[config.mk]
export PLATFORM = ihp-sg13g2
export DESIGN_NAME = lcd_access_sequencer_flat
export DESIGN_NICKNAME = d
export VERILOG_FILES = /design/src/rtl/lcd_seq_pkg.sv /design/src/rtl/lcd_access_sequencer_if.sv /design/src/rtl/lcd_delay_counter.sv /design/src/rtl/lcd_access_sequencer.sv /design/src/flat_wrapper.sv
export SDC_FILE = /design/constraint.sdc
export NUM_CORES = 1
export LEC_CHECK = 0
export ABC_AREA = 0
export BUFFER_PORTS_ARGS = -buffer_cell sg13g2_buf_2
export CAP_MARGIN = 20
export CORE_ASPECT_RATIO = 2
export CORE_UTILIZATION = 40
export CTS_CLUSTER_SIZE = 4
export DETAILED_ROUTE_END_ITERATION = 16
export GPL_ROUTABILITY_DRIVEN = 0
export GPL_TIMING_DRIVEN = 0
export HOLD_SLACK_MARGIN = 0.1
export PLACE_DENSITY = 0.61
export SLEW_MARGIN = 20
export SYNTH_ARGS = -nofsm -noshare
export SYNTH_HDL_FRONTEND = slang
export SYNTH_SLANG_ARGS = --single-unit
[constraint.sdc]
create_clock -name clk_clk -period 1.55 [get_ports clk_clk]
set_input_delay 0.31 -clock clk_clk [delete_from_list [all_inputs] [get_ports clk_clk]]
set_output_delay 0.31 -clock clk_clk [all_outputs]
set_load 0.01 [all_outputs]
[src/rtl/lcd_seq_pkg.sv]
// lcd_seq_pkg: FSM state codes, init ROM, RS encodings and the long-instruction predicate shared by the LCD sequencer
package lcd_seq_pkg;
  typedef logic [2:0] state_t;
  localparam state_t ST_PWRUP = 3'd0;
  localparam state_t ST_INIT  = 3'd1;
  localparam state_t ST_IDLE  = 3'd2;
  localparam state_t ST_SETUP = 3'd3;
  localparam state_t ST_EHIGH = 3'd4;
  localparam state_t ST_HOLD  = 3'd5;
  localparam state_t ST_WAIT  = 3'd6;
  localparam logic RS_INSTR = 1'b0;
  localparam logic RS_DATA  = 1'b1;
  localparam int INIT_LEN = 6;
  localparam logic [7:0] INIT_ROM [INIT_LEN] = '{8'h38, 8'h38, 8'h38, 8'h0C, 8'h01, 8'h06};
  function automatic logic is_long(input logic rs, input logic [7:0] data);
    return rs != RS_DATA && data[7:2] == 6'd0;
  endfunction
endpackage

[src/rtl/lcd_access_sequencer_if.sv]
// lcd_access_sequencer_if: h/s requester handshakes (valid, rs, data, ready), init_done and LCD pins; slave = sequencer, master = environment
interface lcd_access_sequencer_if;
  logic       h_valid, h_rs, h_ready;
  logic [7:0] h_data;
  logic       s_valid, s_rs, s_ready;
  logic [7:0] s_data;
  logic       init_done;
  logic       lcd_RS, lcd_RW, lcd_E, lcd_data_oe;
  logic [7:0] lcd_data_out;
  modport slave (
    input  h_valid, h_rs, h_data, s_valid, s_rs, s_data,
    output h_ready, s_ready, init_done, lcd_RS, lcd_RW, lcd_E, lcd_data_out, lcd_data_oe
  );
  modport master (
    output h_valid, h_rs, h_data, s_valid, s_rs, s_data,
    input  h_ready, s_ready, init_done, lcd_RS, lcd_RW, lcd_E, lcd_data_out, lcd_data_oe
  );
endinterface

[src/rtl/lcd_delay_counter.sv]
// lcd_delay_counter: down-counter; load/load_val reload it, done is high while the count is zero
module lcd_delay_counter #(
  parameter int unsigned CNT_W = 32
) (
  input  logic             clk_clk,
  input  logic             reset_reset_n,
  input  logic             load,
  input  logic [CNT_W-1:0] load_val,
  output logic             done
);
  logic [CNT_W-1:0] cnt_q, cnt_d;
  assign done = cnt_q == '0;
  always_comb cnt_d = load ? load_val : (done ? cnt_q : cnt_q - CNT_W'(1));
  always_ff @(posedge clk_clk or negedge reset_reset_n) begin
    if (!reset_reset_n) cnt_q <= '0;
    else cnt_q <= cnt_d;
  end
endmodule

[src/rtl/lcd_access_sequencer.sv]
// lcd_access_sequencer: HD44780 write sequencer; clk_clk/reset_reset_n plus bus (h/s valid-ready byte ports, init_done, lcd_RS/RW/E/data_out/data_oe)
module lcd_access_sequencer
  import lcd_seq_pkg::*;
#(
  parameter int unsigned SETUP_CYC   = 2,
  parameter int unsigned E_HIGH_CYC  = 12,
  parameter int unsigned HOLD_CYC    = 2,
  parameter int unsigned EXEC_CYC    = 2000,
  parameter int unsigned CLEAR_CYC   = 82000,
  parameter int unsigned POWERUP_CYC = 2000000,
  parameter int unsigned CNT_W       = 32
) (
  input logic                   clk_clk,
  input logic                   reset_reset_n,
  lcd_access_sequencer_if.slave bus
);
  state_t           state_q, state_d;
  logic [2:0]       idx_q, idx_d;
  logic [7:0]       data_q, data_d;
  logic             rs_q, rs_d;
  logic             armed_q, armed_d;
  logic             init_done_q, init_done_d;
  logic             ready_q, ready_d;
  logic             e_q, e_d;
  logic             oe_q, oe_d;
  logic             ld, done;
  logic [CNT_W-1:0] ld_val;
  lcd_delay_counter #(.CNT_W(CNT_W)) u_cnt (
    .clk_clk       (clk_clk),
    .reset_reset_n (reset_reset_n),
    .load          (ld),
    .load_val      (ld_val),
    .done          (done)
  );
  // Power-up needs one cycle to arm the counter because the counter resets to zero.
  always_comb begin
    state_d     = state_q;
    idx_d       = idx_q;
    rs_d        = rs_q;
    data_d      = data_q;
    armed_d     = armed_q;
    init_done_d = init_done_q;
    ld          = 1'b0;
    ld_val      = '0;
    case (state_q)
      ST_PWRUP: begin
        armed_d = 1'b1;
        ld      = !armed_q;
        ld_val  = CNT_W'(POWERUP_CYC - 1);
        state_d = (armed_q && done) ? ST_INIT : ST_PWRUP;
      end
      ST_INIT: begin
        rs_d    = RS_INSTR;
        data_d  = INIT_ROM[idx_q];
        idx_d   = idx_q + 3'd1;
        ld      = 1'b1;
        ld_val  = CNT_W'(SETUP_CYC - 1);
        state_d = ST_SETUP;
      end
      ST_IDLE: begin
        if (ready_q && (bus.h_valid || bus.s_valid)) begin
          rs_d    = bus.h_valid ? bus.h_rs : bus.s_rs;
          data_d  = bus.h_valid ? bus.h_data : bus.s_data;
          ld      = 1'b1;
          ld_val  = CNT_W'(SETUP_CYC - 1);
          state_d = ST_SETUP;
        end
      end
      ST_SETUP: begin
        ld      = done;
        ld_val  = CNT_W'(E_HIGH_CYC - 1);
        state_d = done ? ST_EHIGH : ST_SETUP;
      end
      ST_EHIGH: begin
        ld      = done;
        ld_val  = CNT_W'(HOLD_CYC - 1);
        state_d = done ? ST_HOLD : ST_EHIGH;
      end
      ST_HOLD: begin
        ld      = done;
        ld_val  = is_long(rs_q, data_q) ? CNT_W'(CLEAR_CYC - 1) : CNT_W'(EXEC_CYC - 1);
        state_d = done ? ST_WAIT : ST_HOLD;
      end
      ST_WAIT: begin
        if (done) begin
          init_done_d = init_done_q || idx_q == 3'(INIT_LEN);
          state_d     = init_done_d ? ST_IDLE : ST_INIT;
        end
      end
      default: state_d = ST_PWRUP;
    endcase
    e_d     = state_d == ST_EHIGH;
    oe_d    = state_d inside {ST_SETUP, ST_EHIGH, ST_HOLD};
    ready_d = state_d == ST_IDLE && init_done_d;
  end
  always_ff @(posedge clk_clk or negedge reset_reset_n) begin
    if (!reset_reset_n) begin
      state_q     <= ST_PWRUP;
      idx_q       <= '0;
      rs_q        <= 1'b0;
      data_q      <= '0;
      armed_q     <= 1'b0;
      init_done_q <= 1'b0;
      ready_q     <= 1'b0;
      e_q         <= 1'b0;
      oe_q        <= 1'b0;
    end else begin
      state_q     <= state_d;
      idx_q       <= idx_d;
      rs_q        <= rs_d;
      data_q      <= data_d;
      armed_q     <= armed_d;
      init_done_q <= init_done_d;
      ready_q     <= ready_d;
      e_q         <= e_d;
      oe_q        <= oe_d;
    end
  end
  assign bus.h_ready      = ready_q;
  assign bus.s_ready      = ready_q && !bus.h_valid;
  assign bus.init_done    = init_done_q;
  assign bus.lcd_RS       = rs_q;
  assign bus.lcd_RW       = 1'b0;
  assign bus.lcd_E        = e_q;
  assign bus.lcd_data_out = data_q;
  assign bus.lcd_data_oe  = oe_q;
endmodule

[src/flat_wrapper.sv]
// flat-port wrapper written by rule: the top's interface ports become plain ports
module lcd_access_sequencer_flat import lcd_seq_pkg::*;
#(
  parameter int unsigned SETUP_CYC   = 2,
  parameter int unsigned E_HIGH_CYC  = 12,
  parameter int unsigned HOLD_CYC    = 2,
  parameter int unsigned EXEC_CYC    = 2000,
  parameter int unsigned CLEAR_CYC   = 82000,
  parameter int unsigned POWERUP_CYC = 2000000,
  parameter int unsigned CNT_W       = 32
)
  (clk_clk, reset_reset_n, bus_h_valid, bus_h_rs, bus_h_data, bus_s_valid, bus_s_rs, bus_s_data, bus_h_ready, bus_s_ready, bus_init_done, bus_lcd_RS, bus_lcd_RW, bus_lcd_E, bus_lcd_data_out, bus_lcd_data_oe);
  lcd_access_sequencer_if bus_i ();
  input logic clk_clk;
  input logic reset_reset_n;
  input wire logic [$bits(bus_i.h_valid)-1:0] bus_h_valid;
  input wire logic [$bits(bus_i.h_rs)-1:0] bus_h_rs;
  input wire logic [$bits(bus_i.h_data)-1:0] bus_h_data;
  input wire logic [$bits(bus_i.s_valid)-1:0] bus_s_valid;
  input wire logic [$bits(bus_i.s_rs)-1:0] bus_s_rs;
  input wire logic [$bits(bus_i.s_data)-1:0] bus_s_data;
  output wire logic [$bits(bus_i.h_ready)-1:0] bus_h_ready;
  output wire logic [$bits(bus_i.s_ready)-1:0] bus_s_ready;
  output wire logic [$bits(bus_i.init_done)-1:0] bus_init_done;
  output wire logic [$bits(bus_i.lcd_RS)-1:0] bus_lcd_RS;
  output wire logic [$bits(bus_i.lcd_RW)-1:0] bus_lcd_RW;
  output wire logic [$bits(bus_i.lcd_E)-1:0] bus_lcd_E;
  output wire logic [$bits(bus_i.lcd_data_out)-1:0] bus_lcd_data_out;
  output wire logic [$bits(bus_i.lcd_data_oe)-1:0] bus_lcd_data_oe;
  assign bus_i.h_valid = bus_h_valid;
  assign bus_i.h_rs = bus_h_rs;
  assign bus_i.h_data = bus_h_data;
  assign bus_i.s_valid = bus_s_valid;
  assign bus_i.s_rs = bus_s_rs;
  assign bus_i.s_data = bus_s_data;
  assign bus_h_ready = bus_i.h_ready;
  assign bus_s_ready = bus_i.s_ready;
  assign bus_init_done = bus_i.init_done;
  assign bus_lcd_RS = bus_i.lcd_RS;
  assign bus_lcd_RW = bus_i.lcd_RW;
  assign bus_lcd_E = bus_i.lcd_E;
  assign bus_lcd_data_out = bus_i.lcd_data_out;
  assign bus_lcd_data_oe = bus_i.lcd_data_oe;
  lcd_access_sequencer #(.SETUP_CYC(SETUP_CYC), .E_HIGH_CYC(E_HIGH_CYC), .HOLD_CYC(HOLD_CYC), .EXEC_CYC(EXEC_CYC), .CLEAR_CYC(CLEAR_CYC), .POWERUP_CYC(POWERUP_CYC), .CNT_W(CNT_W)) u_core (.clk_clk(clk_clk), .reset_reset_n(reset_reset_n), .bus(bus_i));
endmodule
==> flow_summary.yaml, run 1 <==
setup_path:
  arrival_ns: 1.56
  slowest_stage: "or4_1"
  slowest_delay_ns: 0.21
  cp_max_fo: 6
  path_cells: "or4_1 > or4_1 > buf_8 > nor3_2 > buf_2 > buf_8 > a21o_1 > buf_8 > and2_1 > a221oi_1"
  crit_path_start_kind: "register"
  cp-end-kind: "register"
  critPathKind: "reg2reg"
  cpMostUsedCell: "buf_8"
  crit_required_ns: 1.59
synthesis:
  synth.distinct_cells: 36
  syn_area_per_cell_um2: 16.3
  synth_nets: 349
  syn_inst: 327
  synthFlopType: "dfrbpq_1"
  syn_area_um2: 5330
  ys_seq_area_frac: 0.478
  ys_warn_count: 1
  synth-seq-cells: 52
floorplan:
  initial_core_util: 0.414
  io-pin-count: 37
  tap_cells: 0
  fp.dieArea_um2: 23100
  rows: 42
  die_w_um: 117
  chipHeight_um: 198
  core_um2: 12900
finish:
  fillCellCount: 779
  stdcell_count: 427
  antenna_cells: 0
  layout.nets: 447
  regArea_um2: 2570
  final_area_um2: 6490
  area_growth_pct: 21.8
  multi_input_area_um2: 2590
  drive_gt1_frac: 0.230
flow_run:
  cap_violations: 0
timing:
  drv_fanout: 0
  post-route-period-util: 0.977
  timing.final.crit_period_ns: 1.51
  final-hold-violation-count: 0
  skew_ns: 0.00476
  tightestPinTransition_ns: 0.244
  final_max_slew_viol_count: 0
  setup_violations: 0
  rsz0062_at_grt: "true"
  slew_headroom: 0.903
  fmax_mhz: 660
clocking:
  postCtsHoldBufs: 0
  htree_levels: 3
  clk_path_buf_depth: 2
  cts_tree: "done"
  cts-root-buf: "buf_8"
  clkSinkCount: 52
  cts_buffers: 9
  clk_pin_slew_ns: 0.03
  insertion_delay_ns: 0.18
drt:
  first_pass_iters: 4
  antenna_left: 0
  vias: 2690
  finalWirelength_um: 11400
  drc_errors: 0
  vias_per_cell: 6.30
  drtIter0Drc: 208
  wl_per_cell_um: 26.6
global_routing:
  grt_max_degree: 9
  grt_overflow: 0
  grt_pass1_vias: 2583
  grt_antenna_before_repair: 0
  track_usage: 0.0690
  grt_pass1_wl_um: 17200
pwr:
  total_leakage_power_uw: 0.430
  peakVddDrop_mv: 3.90
  powerDensity_nw_per_um2: 401
placed_design:
  place_hpwl_um: 8560
  io_buffers: 34
  placement.cell_area_um2: 5800
  dpl.cell_count: 383
outcome:
  status: "complete, no violations"
min_path:
  hold_path.class: "reg2reg"
stage by stage:
step           power (uW)  setup WS, ns  setup TNS, ns  hold WS [ns]  utilization
2_1_floorplan        1800         0.107              0         0.257            -
3_3_place_gp         1840        -0.186          -3.54         0.272        0.438
3_5_place_dp         1850        -0.577          -9.07         0.281        0.450
4_1_cts              2610       0.00236              0         0.290        0.481
5_1_grt              2670       -0.0504         -0.314         0.295        0.504
6_report             2600        0.0355              0         0.284        0.504
cell usage after synthesis (8+ instances only):
cell type | count | area share
dfrbpq_1 | 52 | 0.48
o21ai_1 | 37 | 0.063
a21oi_1 | 35 | 0.060
nor2_1 | 24 | 0.033
nand2_1 | 20 | 0.027
nor2b_1 | 18 | 0.031
nor3_1 | 13 | 0.022
nand3_1 | 12 | 0.020
xnor2_1 | 12 | 0.033
a21o_1 | 8 | 0.019
buf_1 | 8 | 0.011
or4_1 | 8 | 0.022
worst max-delay path: cells and delay by family, from the launching register on:
kind,cells,cell delay (ns)
AO/OA/AOI/OAI,2,0.19
buffers and inverters,4,0.38
flip-flops,1,0.19
AND/OR/NAND/NOR,4,0.61
cells in the final DEF (no fill, tap or decap), drive strengths merged, types with 2 or more instances in the layout:
master | netlist | layout
xor2 | 7 | 7
or3 | 4 | 4
inv | 8 | 12
nand3 | 12 | 12
nand2b | 7 | 7
nand2 | 20 | 20
o21ai | 37 | 37
mux2 | 5 | 5
nor3 | 15 | 15
a21oi | 36 | 36
nand4 | 3 | 3
a21o | 8 | 8
nor4 | 9 | 9
and2 | 4 | 4
dfrbpq | 52 | 52
nor2b | 19 | 19
or2 | 6 | 6
a221oi | 5 | 5
nand3b | 2 | 2
xnor2 | 12 | 12
nor2 | 24 | 24
and3 | 2 | 2
buf | 20 | 116
or4 | 8 | 8
kinds of logic after synthesis:
kind of cell | synth area share
other cells | 0.00136
compound gates | 0.158
xor+xnor | 0.0517
mux | 0.0170
flops | 0.478
buf+inv | 0.0487
simple gates | 0.245
power by group:
group / total, uW / internal (uW) / switching (uW)
clock: 776 / 435 / 340
sequential: 1770 / 1770 / 0
combinational: 58.4 / 26.5 / 31.8
total: 2600 / 2230 / 372
registers in the layout, summed over array words and instances (netlist names):
register and count:
u_core.idx_q 3, u_core.bus.lcd_data_out 8, u_core.bus.init_done 1, u_core.state_q 3, u_core.bus.lcd_E 1, u_core.bus.lcd_RS 1, u_core.bus.h_ready 1, u_core.armed_q 1
u_core.u_cnt.cnt_q 32, u_core.bus.lcd_data_oe 1
final timing paths:
path,cells after the start,slack [ns],endpoint,startpoint
worst max-delay path,10,0.04,u_core.u_cnt.cnt_q[2],u_core.u_cnt.cnt_q[28]
worst min-delay path,1,0.28,u_core.u_cnt.cnt_q[31],u_core.u_cnt.cnt_q[31]
worst max register to register,10,0.04,u_core.u_cnt.cnt_q[2],u_core.u_cnt.cnt_q[28]
worst min register to register,1,0.28,u_core.u_cnt.cnt_q[31],u_core.u_cnt.cnt_q[31]
max in group asynchronous,3,0.71,u_core.u_cnt.cnt_q[0],reset_reset_n
min in group asynchronous,2,0.51,u_core.u_cnt.cnt_q[15],reset_reset_n
layout make-up:
class / count / share of cell area
multi-input cells: 246 / 0.400
clock buffers: 9 / 0.0327
plain buffers: 19 / 0.0369
inverters: 8 / 0.00699
flip-flops and latches: 52 / 0.395
clock inverters: 4 / 0.00335
tie cells: 1 / 0.00112
repair buffers: 88 / 0.124
layer usage:
metal | vias up | GRT usage | wire length [um]
Metal1 | 1394 | - | -
Metal2 | 1191 | 0.206 | 6640
Metal3 | 105 | 0.0791 | 3670
Metal4 | 0 | 0.00975 | 1040
Metal5 | - | 0 | 0
repair_timing:
action,4_1_cts,5_1_grt
cloned,0,0
pin swaps,10,17
setup endpoints to repair,38,30
hold endpoints to repair,0,0
gates resized for setup,18,26
setup buffers,13,19
Power figures use the tool's default switching activity.
==> run 2, diff against run 1 <==
- CAP_MARGIN: 20 -> default
- MAX_ROUTING_LAYER: default -> Metal4
- RECOVER_POWER: default -> 25
==> flow_summary.yaml, run 2 (synthesized netlist as in run 1, its figures left out) <==
clocking:
  clk_path_buf_depth: 2
  insertion_delay_ns: 0.18
  cts-root-buf: "buf_8"
  htree_levels: 3
  clkSinkCount: 52
  cts_buffers: 9
  clk_pin_slew_ns: 0.03
  cts_tree: "done"
pwr:
  peakVddDrop_mv: 3.88
  total_leakage_power_uw: 0.430
  powerDensity_nw_per_um2: 401
  power_uw: 2600
timing:
  final_max_slew_viol_count: 0
  drv_fanout: 0
  post-route-period-util: 0.974
  setup_violations: 0
  skew_ns: 0.00467
  final-hold-violation-count: 0
  timing.final.crit_period_ns: 1.51
  tightestPinTransition_ns: 0.247
  slew_headroom: 0.901
  rsz0062_at_grt: "true"
  fin_ws_ns: 0.0401
  fmax_mhz: 662
min_path:
  hold_path.class: "reg2reg"
global_routing:
  grt_antenna_before_repair: 0
  grt_overflow: 0
  grt_pass1_vias: 2596
  grt_max_degree: 9
  track_usage: 0.0964
  grt_pass1_wl_um: 17300
placed_design:
  place_hpwl_um: 8560
  dpl_worst_slack_ns: -0.577
  io_buffers: 34
floorplan:
  io-pin-count: 37
  rows: 42
  fp.dieArea_um2: 23100
  die_w_um: 117
  tap_cells: 0
  chipHeight_um: 198
  initial_core_util: 0.414
  core_um2: 12900
drt:
  finalWirelength_um: 11300
  wl_metal2_um: 6610
  antenna_left: 0
  dr_wl_metal4_um: 1040
  drtIter0Drc: 244
  wl_per_cell_um: 26.4
  first_pass_iters: 4
  vias: 2666
  drc_errors: 0
  vias_per_cell: 6.24
  wl_metal3_um: 3630
setup_path:
  arrival_ns: 1.55
  crit_path_start_kind: "register"
  critPathTopFamily: "simple AND/OR/NAND/NOR gates"
  slowest_stage: "or4_1"
  path_cells: "or4_1 > or4_1 > buf_8 > nor3_2 > buf_2 > buf_8 > a21o_1 > buf_8 > and2_1 > a221oi_1"
  slowest_delay_ns: 0.21
  cp-end-kind: "register"
  path_buf_inv: 4
  crit_required_ns: 1.59
  cpMostUsedCell: "buf_8"
  cp_max_fo: 6
  critPathKind: "reg2reg"
finish:
  final_cell_mix: "57 x buf_1, 42 x dfrbpq_1, 37 x o21ai_1, 37 x buf_2, 35 x a21oi_1"
  final_core_util: 0.503
  layout.nets: 447
  drive_gt1_frac: 0.211
  final_common_cell: "buf_1"
  area_growth_pct: 21.5
  fillCellCount: 784
  regMostFlops: "u_core.u_cnt.cnt_q"
  largest_register_ffs: 32
  antenna_cells: 0
flow_run:
  cap_violations: 0
outcome:
  status: "complete, no violations"
[run 2: cell count changes in the layout (fill, tap and decap cells not counted)]
cell   change
buf_1      +8
buf_2      -8
[run 2: worst paths after layout]
check                                         end  depth (start not counted)  slack (ns)                   start
min in group asynchronous  u_core.u_cnt.cnt_q[15]                          2        0.55           reset_reset_n
max reg2reg                 u_core.u_cnt.cnt_q[2]                         10        0.04  u_core.u_cnt.cnt_q[28]
max                         u_core.u_cnt.cnt_q[2]                         10        0.04  u_core.u_cnt.cnt_q[28]
min reg2reg                u_core.u_cnt.cnt_q[31]                          1        0.28  u_core.u_cnt.cnt_q[31]
max in group asynchronous   u_core.u_cnt.cnt_q[0]                          3        0.67           reset_reset_n
min                        u_core.u_cnt.cnt_q[31]                          1        0.28  u_core.u_cnt.cnt_q[31]
[run 2: worst register-to-register path: cells and delay by family, from the launching register on]
| family | cells | stage delay [ns] |
|---|---|---|
| buf+inv | 4 | 0.38 |
| flops | 1 | 0.19 |
| simple gates | 4 | 0.61 |
| compound gates | 2 | 0.19 |
[run 2: timing repair]
item	in CTS	in global routing
pin swaps	10	17
gates cloned	0	0
hold endpoints to repair	0	0
gates resized for setup	18	26
endpoints found under the setup margin	38	30
hold buffers	0	0
setup buffers	13	19
[run 2: where the power goes]
part	internal [uW]	switching [uW]	total (uW)
sequential	1770	0	1770
combinational	26.2	31.6	57.9
clock	435	336	772
total	2230	368	2600
[run 2: metal layers]
| layer | share of wire | GRT usage |
|---|---|---|
| Metal2 | 0.59 | 0.206 |
| Metal4 | 0.093 | 0.0102 |
| Metal5 | 0 | - |
| Metal3 | 0.32 | 0.0790 |
[run 2: final cells by class]
type                       instances  area (um^2)  share of cell area
sequential                        52         2570               0.396
buffer                            19          240              0.0370
inverter                           8         45.4             0.00700
multi-input combinational        246         2590               0.400
clock buffer                       9          212              0.0328
clock inverter                     4         21.8             0.00336
timing repair buffer              88          793               0.122
tie                                1         7.26             0.00112
[run 2: through the flow]
step	TNS, ns	cells	hold WS [ns]	area [um^2]
after floorplan	0	327	0.257	5330
final	0	427	0.284	6480
after CTS	0	409	0.290	6200
after detailed placement	-9.07	383	0.281	5800
after global placement	-3.54	361	0.272	5640
after global routing	-0.271	427	0.295	6480
==> run 3, diff against run 2 <==
- SETUP_SLACK_MARGIN: default -> 0.4
==> flow_summary.yaml, run 3 (synthesized netlist as in run 1, its figures left out) <==
outcome:
  status: "complete, no violations"
finish:
  multi_input_area_um2: 2800
  drive_gt1_frac: 0.325
  fillCellCount: 697
  final_cell_mix: "90 x buf_1, 37 x o21ai_1, 36 x buf_2"
  area_growth_pct: 42.5
  regMostFlops: "u_core.u_cnt.cnt_q"
  stdcell_count: 477
  final_area_um2: 7600
  final_common_cell: "buf_1"
  largest_register_ffs: 32
  layout.nets: 494
  regArea_um2: 2580
  antenna_cells: 0
floorplan:
  io-pin-count: 37
  fp.dieArea_um2: 23100
  core_um2: 12900
  initial_core_util: 0.414
  chipHeight_um: 198
  rows: 42
  die_w_um: 117
  tap_cells: 0
timing:
  rsz0062_at_grt: "true"
  post-route-period-util: 0.968
  final_max_slew_viol_count: 0
  tightestPinTransition_ns: 0.256
  fmax_mhz: 667
  final-hold-violation-count: 0
  drv_fanout: 0
  skew_ns: 0.00283
  slew_headroom: 0.898
  timing.final.crit_period_ns: 1.50
  setup_violations: 0
  setup_tns_ns: 0
global_routing:
  track_usage: 0.106
  grt_antenna_before_repair: 0
  grt_overflow: 0
  grt_pass1_wl_um: 18800
  grt_max_degree: 9
  grt_pass1_vias: 2760
drt:
  antenna_left: 0
  vias: 2872
  finalWirelength_um: 12500
  wl_per_cell_um: 26.2
  first_pass_iters: 4
  drtIter0Drc: 175
  vias_per_cell: 6.02
  drc_errors: 0
pwr:
  total_leakage_power_uw: 0.387
  peakVddDrop_mv: 2.38
  powerDensity_nw_per_um2: 347
  power_uw: 2640
clocking:
  cts_buffers: 9
  clkSinkCount: 52
  postCtsHoldBufs: 0
  clk_path_buf_depth: 2
  cts_tree: "done"
  htree_levels: 3
  cts-root-buf: "buf_8"
  insertion_delay_ns: 0.18
  clk_pin_slew_ns: 0.03
setup_path:
  cp_max_fo: 4
  reg2reg_slack_ns: 0.05
  crit_required_ns: 1.61
  cp-end-kind: "register"
  critPathKind: "reg2reg"
  arrival_ns: 1.56
  crit_path_start_kind: "register"
placed_design:
  dpl.cell_count: 384
  place_hpwl_um: 8660
  io_buffers: 34
  placement.cell_area_um2: 6010
flow_run:
  cap_violations: 0
min_path:
  hold_path.class: "reg2reg"
==> run 3: cell types whose count changed in the layout (fill, tap and decap cells not counted), moves of 7 or more <==
cell | previous run | this run
a21oi_1 | 35 | 21
a21oi_2 | 1 | 15
buf_1 | 57 | 90
buf_16 | 1 | 11
buf_8 | 16 | 27
dfrbpq_1 | 42 | 35
dfrbpq_2 | 10 | 17
nand2_1 | 19 | 10
nand2_2 | 1 | 10
nor2_1 | 23 | 14
nor2_2 | 1 | 10
==> run 3: worst max-delay path: stages (launching register included) <==
cell and delay [ns]:
dfrbpq_2 0.18, or4_1 0.20, or4_1 0.21, buf_8 0.09, buf_1 0.07, nor4_2 0.19
buf_2 0.17, or3_1 0.11, xor2_1 0.11, nor2_1 0.05
==> run 3: what timing repair did <==
action	4_1_cts	5_1_grt
pin swaps	41	24
gates resized for setup	81	35
setup buffers	50	27
endpoints found under the setup margin	56	49
==> run 3: per-layer routing <==
layer	share of wire	vias to the layer above	routed length, um	track usage
Metal3	0.33	110	4140	0.0862
Metal2	0.56	1268	7040	0.231
Metal5	0	-	0	-
Metal4	0.10	0	1310	0.00684
Metal1	-	1494	-	-
==> run 3: final timing paths <==
path / endpoint / startpoint / depth (start not counted)
worst max-delay path: u_core.u_cnt.cnt_q[12] / u_core.u_cnt.cnt_q[28] / 9
worst min-delay path: u_core.u_cnt.cnt_q[31] / u_core.u_cnt.cnt_q[31] / 1
worst max register to register: u_core.u_cnt.cnt_q[12] / u_core.u_cnt.cnt_q[28] / 9
worst min register to register: u_core.u_cnt.cnt_q[31] / u_core.u_cnt.cnt_q[31] / 1
max in group asynchronous: u_core.u_cnt.cnt_q[27] / reset_reset_n / 5
min in group asynchronous: u_core.u_cnt.cnt_q[30] / reset_reset_n / 2
==> run 3: per-stage QoR <==
stage                util  setup WS, ns  hold slack, ns
floorplan               -         0.179           0.257
global placement    0.454        -0.146           0.275
detailed placement  0.467        -0.518           0.288
CTS                 0.558        0.0981           0.291
global route        0.590      -0.00512           0.311
finish              0.590        0.0501           0.293
==> run 3: cell type report <==
| class | instances | share of cell area |
|---|---|---|
| Inverter | 8 | 0.00621 |
| Sequential cell | 52 | 0.339 |
| Clock buffer | 12 | 0.0308 |
| Multi-Input combinational cell | 246 | 0.368 |
| Clock inverter | 4 | 0.00287 |
| Tie cell | 1 | 0.000955 |
| Timing Repair Buffer | 134 | 0.199 |
| Buffer | 20 | 0.0525 |
==> run 3: report_power, final <==
group,switching [uW],internal (uW),total (uW)
Combinational,32.7,31.2,64.0
Clock,345,457,802
Sequential,0,1770,1770
Total,378,2260,2640
